==> src/rtl/cbus_arbiter.sv <==
// Round-robin arbiter that shares the memory-side cache bus between NumPorts requesters.
// A grant is held for a whole burst and released after the beat flagged last.

typedef struct packed {
  logic        valid;
  logic        is_write;
  logic [2:0]  size;
  logic [31:0] addr;
  logic [3:0]  strobe;
  logic [31:0] data;
  logic [7:0]  len;
} cbus_req_t;

typedef struct packed {
  logic        ready;
  logic        last;
  logic [31:0] data;
} cbus_resp_t;

module cbus_arbiter #(
  parameter int unsigned NumPorts = 2
) (
  input  logic                      clk,
  input  logic                      resetn,
  input  cbus_req_t  [NumPorts-1:0] ireqs_i,
  output cbus_resp_t [NumPorts-1:0] iresps_o,
  output cbus_req_t                 oreq_o,
  input  cbus_resp_t                oresp_i
);

  localparam int unsigned SelW = (NumPorts > 1) ? $clog2(NumPorts) : 1;
  localparam logic [SelW-1:0] LastPort = SelW'(NumPorts - 1);

  typedef enum logic {StIdle, StBusy} state_e;

  state_e          state_q, state_d;
  logic [SelW-1:0] sel_q, sel_d;
  logic [SelW-1:0] ptr_q, ptr_d;
  logic [SelW-1:0] scan_idx;
  logic [SelW-1:0] pick;
  logic            pick_vld;
  logic            burst_done;

  // First valid port found scanning ptr, ptr+1, ... modulo NumPorts.
  always_comb begin
    pick     = '0;
    pick_vld = 1'b0;
    scan_idx = '0;
    for (int unsigned i = 0; i < NumPorts; i++) begin
      scan_idx = SelW'((32'(ptr_q) + i) % NumPorts);
      if (!pick_vld && ireqs_i[scan_idx].valid) begin
        pick     = scan_idx;
        pick_vld = 1'b1;
      end
    end
  end

  assign burst_done = oresp_i.ready && oresp_i.last;

  always_comb begin
    state_d  = state_q;
    sel_d    = sel_q;
    ptr_d    = ptr_q;
    oreq_o   = '0;
    iresps_o = '0;
    unique case (state_q)
      StIdle: begin
        if (pick_vld) begin
          sel_d   = pick;
          state_d = StBusy;
        end
      end
      StBusy: begin
        // Pass-through keeps per-beat write data/strobe visible downstream.
        oreq_o          = ireqs_i[sel_q];
        iresps_o[sel_q] = oresp_i;
        if (burst_done) begin
          state_d = StIdle;
          ptr_d   = (sel_q == LastPort) ? '0 : sel_q + 1'b1;
        end
      end
      default: state_d = StIdle;
    endcase
  end

  always_ff @(posedge clk) begin
    if (!resetn) begin
      state_q <= StIdle;
      sel_q   <= '0;
      ptr_q   <= '0;
    end else begin
      state_q <= state_d;
      sel_q   <= sel_d;
      ptr_q   <= ptr_d;
    end
  end

endmodule

==> config.mk <==
export PLATFORM = asap7
export DESIGN_NAME = cbus_arbiter
export DESIGN_NICKNAME = d
export VERILOG_FILES = /design/src/rtl/cbus_arbiter.sv
export SDC_FILE = /design/constraint.sdc
export NUM_CORES = 1
export LEC_CHECK = 0
export BUFFER_PORTS_ARGS = -buffer_cell BUFx2_ASAP7_75t_R
export CAP_MARGIN = 30
export CORE_ASPECT_RATIO = 0.75
export CORE_MARGIN = 1.2
export CORE_UTILIZATION = 36
export CORNER = TC
export DETAILED_ROUTE_END_ITERATION = 7
export GPL_TIMING_DRIVEN = 0
export PLACE_DENSITY = 0.88
export SYNTH_ARGS = -nofsm -noshare
export SYNTH_HDL_FRONTEND = slang
export SYNTH_SLANG_ARGS = --single-unit
==> constraint.sdc <==
# times in ps, capacitances in fF
create_clock -name clk -period 300 [get_ports clk]
set_input_delay 45 -clock clk [delete_from_list [all_inputs] [get_ports clk]]
set_output_delay 45 -clock clk [all_outputs]
set_load 1 [all_outputs]
==> results of run 1 <==
-- kinds of logic after synthesis --
logic type,count (synthesis),synth area share (%)
DFF,3,2.44
AOI/OAI and AO/OA,85,21.1
buffers and inverters,39,11.5
and+or+nand+nor,236,65.0
-- worst max-delay path, stage by stage, from the launching register on --
cell	delay, ps
DFFHQNx1	53
BUFx6f	25
BUFx12f	23
INVx11	11
BUFx6f	23
AO21x1	25
AND2x4	19
BUFx2	19
-- cell usage in the layout (no fill, tap or decap) --
cell type	count
AND2x2	153
AND2x4	44
AND3x1	34
AO21x1	81
AO32x1	1
BUFx12f	1
BUFx2	361
BUFx3	10
BUFx4	3
BUFx6f	12
DFFHQNx1	2
DFFHQNx2	1
INVx1	1
INVx11	1
INVx3	1
NAND2x1	3
NOR2x2	1
OA211x2	2
OAI21x1	1
OR3x1	1
-- worst min path at each step --
stage,startpoint,to,slack (ps),cells past startpoint
6_report,resetn,sel_q$_SDFFE_PN0P_,26,2
5_1_grt,resetn,sel_q$_SDFFE_PN0P_,26,2
4_1_cts,resetn,sel_q$_SDFFE_PN0P_,26,2
3_5_place_dp,resetn,sel_q$_SDFFE_PN0P_,72,2
3_3_place_gp,resetn,sel_q$_SDFFE_PN0P_,72,2
2_1_floorplan,resetn,sel_q$_SDFFE_PN0P_,52,1
-- routing by layer --
metal  vias up  track usage [%]  part of all wire (%)
M4         173             9.38                    19
M1        1875                -                     -
M5           2             6.49                    10
M2        2152             21.4                    31
M3         467             22.8                    40
M6           0                0                     0
M7           -                0                     0
-- cell type report --
class	instances	area [um2]	share of cell area (%)
well taps	62	1.81	2.85
multi-input cells	321	30.8	48.7
inverters	3	0.306	0.483
plain buffers	36	3.82	6.03
clock buffers	4	0.379	0.599
flip-flops and latches	3	0.889	1.40
repair buffers	347	25.3	40.0
-- power groups by stage --
| stage | Combinational [uW] | Sequential, uW | Clock (uW) |
|---|---|---|---|
| 6_report | 246 | 13.6 | 27.0 |
| 5_1_grt | 256 | 13.7 | 28.2 |
| 4_1_cts | 247 | 13.6 | 27.2 |
| 3_5_place_dp | 245 | 14.4 | 0 |
| 3_3_place_gp | 242 | 14.3 | 0 |
| 2_1_floorplan | 148 | 14.3 | 0 |
-- stage by stage --
stage / setup WS, ps / TNS [ps] / std cells
global placement: 35.2 / 0 / 771
floorplan: 71.4 / 0 / 363
global route: -0.615 / -0.615 / 776
finish: 9.20 / 0 / 776
CTS: 10.2 / 0 / 776
detailed placement: 33.9 / 0 / 771
-- registers in the layout (all words and copies together), names as in the netlist --
name / cells
ptr_q: 1
state_q: 1
sel_q: 1
-- what timing repair did --
action / in CTS / in global routing
setup endpoints to repair: 50 / 1
setup buffers: 1 / 0
pin swaps: 0 / 0
gates resized for setup: 1 / 0
==> impl_metrics.json, run 1 <==
{
  "ys_async_sr_fraction_pct": 0,
  "coreArea_um2": 95.8,
  "synth.yosys.seq_area_share_pct": 2.44,
  "p_sw_share_pct": 34.2,
  "h-tree-depth": 1,
  "io_pins": 347,
  "placed_area_um2": 62.9,
  "critPathLaunch": "sel_q$_SDFFE_PN0P_",
  "hpwl_mm": 1.47,
  "grt_pass1_vias": 4823,
  "rows": 31,
  "dieArea_um2": 154,
  "pwr-share-clk_pct": 9.4,
  "antenna_left": 0,
  "wire_per_inst_um": 2.10,
  "portBuffers": 346,
  "p_int_uw": 188,
  "gp_congestion": 0.626,
  "worstSetupEndpointType": "output pin",
  "synth_warnings": 1,
  "cts_max_path_buffers": 2,
  "synth.avg_cell_area_um2": 0.0987,
  "post-route-util_pct": 66.1,
  "timing.slew.headroom_pct": 87.1,
  "fillerInstances": 519,
  "cp_max_fo": 10,
  "crit_path_start_kind": "flop",
  "p_per_area_nw_per_um2": 4520,
  "pwr-share-seq_pct": 4.8,
  "synth_commonest_cells": "AND2x2, AO21x1, AND2x4",
  "whs_ps": 25.8,
  "status": "complete, no violations",
  "power_uw": 286,
  "r2r-start": "sel_q$_SDFFE_PN0P_",
  "finalNetCount": 913,
  "yosys_register_bits": 3,
  "synth_top_area_cell": "AND2x2",
  "cellLeakagePower_uw": 0.0693,
  "rrSetupSlack_ps": 124,
  "cts_tree": "built",
  "crit_type": "flop to output pin",
  "synth_top_area_share_pct": 37.4,
  "wl_m2_um": 507,
  "postCtsHoldBufs": 0,
  "drt_drc_violations_left": 0,
  "drive_gt1_share_pct": 82.6,
  "comb_power_share_pct": 85.8,
  "drtIter0Drc": 50,
  "wirelength_mm": 1.63,
  "num_antenna_cells": 0,
  "numCtsBuffers": 3,
  "die_w_um": 13.9,
  "post-synth-top-count-cell": "AND2x2",
  "ff2ff_path_depth": 5,
  "grt.overflow.total": 0,
  "clk_latency_ps": 44,
  "power_switching_uw": 98.0,
  "cts.sinks": 3,
  "max_freq_mhz": 3440,
  "grt_pass1_wl_mm": 2.41,
  "finalCritPeriodShare_pct": 96.9,
  "max_cap_violations": 0,
  "clockRootBuffer": "BUFx4",
  "wl_m4_um": 304,
  "rsz0062_at_grt": "true",
  "fin_skew_ps": 0.629,
  "peakVddDrop_uv": 1310,
  "worstMarginPinSlew_ps": 41.3,
  "synth_cells": 363,
  "area_growth_pct": 76.8,
  "vias": 4669,
  "initial_core_util_pct": 37.4,
  "die_h_um": 11.0,
  "grt_max_degree": 11,
  "viasPerCell": 6.02,
  "syn_area_um2": 35.8,
  "drv_slew": 0,
  "path_clk_slew_ps": 10,
  "worstReg2RegEnd": "ptr_q$_SDFFE_PN0P_",
  "finalHoldViolCount": 0,
  "cp.required_ps": 255,
  "setup_violations": 0,
  "final_area_um2": 63.3,
  "arrival_ps": 246,
  "dr.pass1.iters": 2,
  "ys_top_cells_by_area": "AND2x2, AO21x1, AND2x4, AND3x1, BUFx6f",
  "wl_m3_um": 655,
  "fin_crit_ps": 291,
  "grt_usage_pct": 12.2,
  "syn_nets": 561,
  "synthFlopType": "DFFHQNx1",
  "synth.distinct_cells": 18,
  "hold_class": "input pin to flop",
  "endpoint": "oreq_o[38]"
}
Power figures use the tool's default switching activity.
==> run 2, diff against run 1 <==
- CELL_PAD_IN_SITES_DETAIL_PLACEMENT: not set -> 0
- CELL_PAD_IN_SITES_GLOBAL_PLACEMENT: not set -> 1
- CORE_UTILIZATION: 36 -> 22
- PLACE_DENSITY: 0.88 -> 0.86
==> run 2 against run 1 <==
Net effect: design area rose by 0.83%; combinational power hardly changed; global-route usage down 4.4 points; total power down 0.67%; setup slack improved by 1.7 ps; clock skew about the same; sequential share of layout area hardly changed; non-clock buffer count unchanged; hold slack worse by 0.12 ps; routed wire length fell by 2.1%; die area rose by 50%; critical path depth unchanged; largest power group unchanged.
==> impl_metrics.json, run 2 (synthesis gave the netlist of run 1 again) <==
{
  "vias": 4586,
  "wirelength_mm": 1.60,
  "mostFrequentLayoutCell": "BUFx2",
  "viasPerCell": 5.78,
  "antenna_left": 0,
  "die_w_um": 17.1,
  "gp_congestion": 0.553,
  "dr.pass1.iters": 3,
  "wire_per_inst_um": 2.01,
  "portBuffers": 346,
  "arrival_ps": 244,
  "worstMarginPinSlew_ps": 41.0,
  "h-tree-depth": 1,
  "top_regs": "ptr_q x1, sel_q x1, state_q x1",
  "crit_type": "flop to output pin",
  "finalCritPeriodShare_pct": 96.4,
  "numCtsBuffers": 3,
  "cellLeakagePower_uw": 0.0693,
  "hpwl_mm": 1.41,
  "drv_slew": 0,
  "grt_usage_pct": 7.71,
  "drt_drc_violations_left": 0,
  "clk_latency_ps": 44,
  "finalHoldViolCount": 0,
  "grt.overflow.total": 0,
  "die_h_um": 13.5,
  "worstSetupEndpointType": "output pin",
  "max_cap_violations": 0,
  "dieArea_um2": 230,
  "final_cell_mix": "BUFx2, AND2x2, AO21x1",
  "drive_gt1_share_pct": 82.6,
  "drtIter0Drc": 41,
  "hold_class": "input pin to flop",
  "num_antenna_cells": 0,
  "fillerInstances": 865,
  "initial_core_util_pct": 22.6,
  "cts_max_path_buffers": 2,
  "whs_ps": 25.7,
  "crit_path_start_kind": "flop",
  "cp_max_fo": 10,
  "fin_crit_ps": 289,
  "p_per_area_nw_per_um2": 4450,
  "max_freq_mhz": 3460,
  "peakVddDrop_uv": 1130,
  "critPathLaunch": "sel_q$_SDFFE_PN0P_",
  "grt_pass1_wl_mm": 2.33,
  "rows": 40,
  "worstHoldStart": "resetn",
  "io_pins": 347,
  "clockRootBuffer": "BUFx4",
  "dp_slack_ps": 27.1,
  "cp.required_ps": 255,
  "coreArea_um2": 159,
  "area_growth_pct": 78.3,
  "cts.sinks": 3,
  "postCtsHoldBufs": 0,
  "status": "complete, no violations",
  "fin_skew_ps": 0.630,
  "finalNetCount": 913,
  "grt_pass1_vias": 4432,
  "worst_slack_ps": 10.9,
  "post-route-util_pct": 40.3,
  "rsz0062_at_grt": "true",
  "path_clk_slew_ps": 10,
  "cts_tree": "built",
  "r2r-start": "sel_q$_SDFFE_PN0P_",
  "setup_violations": 0,
  "timing.slew.headroom_pct": 87.2,
  "grt_max_degree": 11
}
-- run 2: cell counts in the layout (fill, tap and decap cells not counted) --
No cell type changed its count.
-- run 2: worst paths after layout --
path | cells past startpoint | slack, ps | end
worst min register to register | 2 | 87 | ptr_q$_SDFFE_PN0P_
worst min-delay path | 2 | 26 | sel_q$_SDFFE_PN0P_
worst max register to register | 5 | 125 | ptr_q$_SDFFE_PN0P_
worst max-delay path | 7 | 11 | oreq_o[55]
-- run 2: worst max-delay path, cell delays in order, from the launching register on --
cell      delay [ps]
DFFHQNx1          52
BUFx6f            25
BUFx12f           23
INVx11            11
BUFx6f            22
AO21x1            24
AND2x4            18
BUFx2             19
-- run 2: metrics by stage --
step	std cells	power (uW)	setup TNS (ps)	area, um2
floorplan	363	162	0	35.8
global placement	789	259	0	63.4
detailed placement	789	259	0	63.4
CTS	794	288	0	63.9
global route	794	298	-2.12	63.9
finish	794	284	0	63.9
-- run 2: area by class of cell --
type	instances	area (um2)	area share, %
Sequential cell	3	0.889	1.39
Clock buffer	4	0.379	0.594
Tap cell	80	2.33	3.65
Multi-Input combinational cell	321	30.8	48.3
Timing Repair Buffer	347	25.3	39.6
Inverter	3	0.306	0.479
Buffer	36	3.82	5.98
-- run 2: layer usage --
layer | share of wire (%) | up-vias | GRT usage, % | wire length (um)
M1 | - | 1875 | - | -
M2 | 38 | 2085 | 16.8 | 602
M3 | 35 | 429 | 12.2 | 564
M4 | 14 | 197 | 4.56 | 231
M5 | 12 | 0 | 4.95 | 196
M6 | 0 | 0 | 0 | 0
M7 | 0 | - | 0 | 0
-- run 2: power breakdown --
| part | leakage [uW] | switching, uW | internal (uW) | total (uW) |
|---|---|---|---|---|
| logic | 0.0682 | 89.4 | 154 | 244 |
| registers | 0.000728 | 0.661 | 13.0 | 13.6 |
| clock network | 0.000426 | 6.09 | 20.9 | 27.0 |
| total | 0.0693 | 96.1 | 188 | 284 |
-- run 2: what timing repair did --
action / in CTS / in global routing
endpoints found under the setup margin: 50 / 5
hold endpoints to repair: 0 / 0
gates resized for setup: 1 / 0
setup buffers: 1 / 0
==> run 3, diff against run 2 <==
- CORE_MARGIN: 1.2 -> 1
==> run 3 against run 2 <==
Net effect: clock-buffer cell count unchanged; setup slack got worse by 3.0 ps; sequential share of layout area unchanged; maximum frequency decreased by 1.0%; design area unchanged; clock skew increased by 0.13 ps; largest power group unchanged.
==> impl_metrics.json, run 3 (synthesis gave the netlist of run 1 again) <==
{
  "status": "complete, no violations",
  "crit_top_cell": "BUFx6f",
  "antenna_left": 0,
  "mostFrequentLayoutCell": "BUFx2",
  "area_growth_pct": 78.3,
  "die_w_um": 16.7,
  "fin_skew_ps": 0.756,
  "hpwl_mm": 1.35,
  "drive_gt1_share_pct": 82.6,
  "grt.overflow.total": 0,
  "crit_path_start_kind": "flop",
  "portBuffers": 346,
  "finalNetCount": 913,
  "initial_core_util_pct": 22.6,
  "dieArea_um2": 218,
  "cts.sinks": 3,
  "timing.slew.headroom_pct": 87.1,
  "crit_type": "flop to output pin",
  "top_regs": "ptr_q x1, sel_q x1, state_q x1",
  "cts_max_path_buffers": 2,
  "grt_pass1_vias": 4503,
  "finalCritPeriodShare_pct": 97.4,
  "cpPeakStageDelay_ps": 52,
  "drt_drc_violations_left": 0,
  "worstMarginPinSlew_ps": 41.3,
  "rows": 40,
  "grt_pass1_wl_mm": 2.29,
  "drv_slew": 0,
  "coreArea_um2": 159,
  "postCtsHoldBufs": 0,
  "cellLeakagePower_uw": 0.0693,
  "worstSetupEndpointType": "output pin",
  "num_antenna_cells": 0,
  "cp_slowest_cell": "DFFHQNx1",
  "worstPathCellList": "BUFx6f -> BUFx12f -> INVx11 -> BUFx6f -> AO21x1 -> AND2x4 -> BUFx2",
  "dr.pass1.iters": 4,
  "hold_class": "input pin to flop",
  "grt_usage_pct": 8.03,
  "wirelength_mm": 1.54,
  "post-route-util_pct": 40.3,
  "path_clk_slew_ps": 10,
  "numCtsBuffers": 3,
  "arrival_ps": 247,
  "finalHoldViolCount": 0,
  "final_cell_mix": "BUFx2, AND2x2, AO21x1",
  "vias": 4497,
  "max_freq_mhz": 3420,
  "clockRootBuffer": "BUFx4",
  "h-tree-depth": 1,
  "cp.required_ps": 255,
  "grt_max_degree": 11,
  "max_cap_violations": 0,
  "rsz0062_at_grt": "true",
  "whs_ps": 25.5,
  "drtIter0Drc": 84,
  "p_per_area_nw_per_um2": 4450,
  "cp_max_fo": 10,
  "gp_congestion": 0.574,
  "die_h_um": 13.1,
  "wire_per_inst_um": 1.94,
  "viasPerCell": 5.66,
  "peakVddDrop_uv": 1190,
  "power_uw": 284,
  "cts_tree": "built",
  "fin_crit_ps": 292,
  "clk_latency_ps": 44,
  "io_pins": 347,
  "setup_violations": 0
}
## run 3: cell counts in the layout (fill, tap and decap cells not counted)
No cell type changed its count.
## run 3: layout make-up
cell class	instances	area, um2
multi-input combinational	321	30.8
buffer	36	3.82
inverter	3	0.306
timing repair buffer	347	25.3
tap	80	2.33
sequential	3	0.889
fill	819	94.8
clock buffer	4	0.379
## run 3: worst max-delay path, delay by kind of cell (launching register included)
| family | cells | cell delay, ps |
|---|---|---|
| buffers and inverters | 5 | 101 |
| AO/OA/AOI/OAI | 1 | 24 |
| AND/OR/NAND/NOR | 1 | 18 |
| flip-flops | 1 | 52 |
## run 3: repair_timing
item / 4_1_cts / 5_1_grt
pin swaps: 0 / 0
setup buffers: 1 / 0
gates resized for setup: 1 / 0
gates cloned: 0 / 0
setup endpoints to repair: 50 / 40
## run 3: path summary, 6_finish.rpt
path / endpoint / start / cells past startpoint / slack [ps]
hold reg to reg: ptr_q$_SDFFE_PN0P_ / ptr_q$_SDFFE_PN0P_ / 2 / 87
setup / recovery: oreq_o[32] / sel_q$_SDFFE_PN0P_ / 7 / 8
setup reg to reg: ptr_q$_SDFFE_PN0P_ / sel_q$_SDFFE_PN0P_ / 5 / 124
hold / removal: sel_q$_SDFFE_PN0P_ / resetn / 2 / 25
## run 3: report_power, final
part	leakage, uW	internal [uW]	switching [uW]	total, uW
clock	0.000426	20.9	6.03	27.0
combinational	0.0682	154	88.9	243
sequential	0.000728	13.0	0.664	13.7
## run 3: layer usage
metal  global-route usage, %  up-vias  wire length [um]
M7                         0        -                 0
M6                         0        0                 0
M5                      4.53        0               186
M4                      4.91      214               253
M3                      13.0      436               547
M2                      17.5     1972               549
M1                         -     1875                 -
## run 3: through the flow
| step | instance area, um2 | setup TNS, ps | setup slack [ps] | cells |
|---|---|---|---|---|
| floorplan | 35.8 | 0 | 71.4 | 363 |
| global placement | 63.4 | 0 | 25.4 | 789 |
| detailed placement | 63.4 | 0 | 25.8 | 789 |
| CTS | 63.9 | 0 | 6.06 | 794 |
| global route | 63.9 | -86.1 | -4.40 | 794 |
| finish | 63.9 | 0 | 7.95 | 794 |
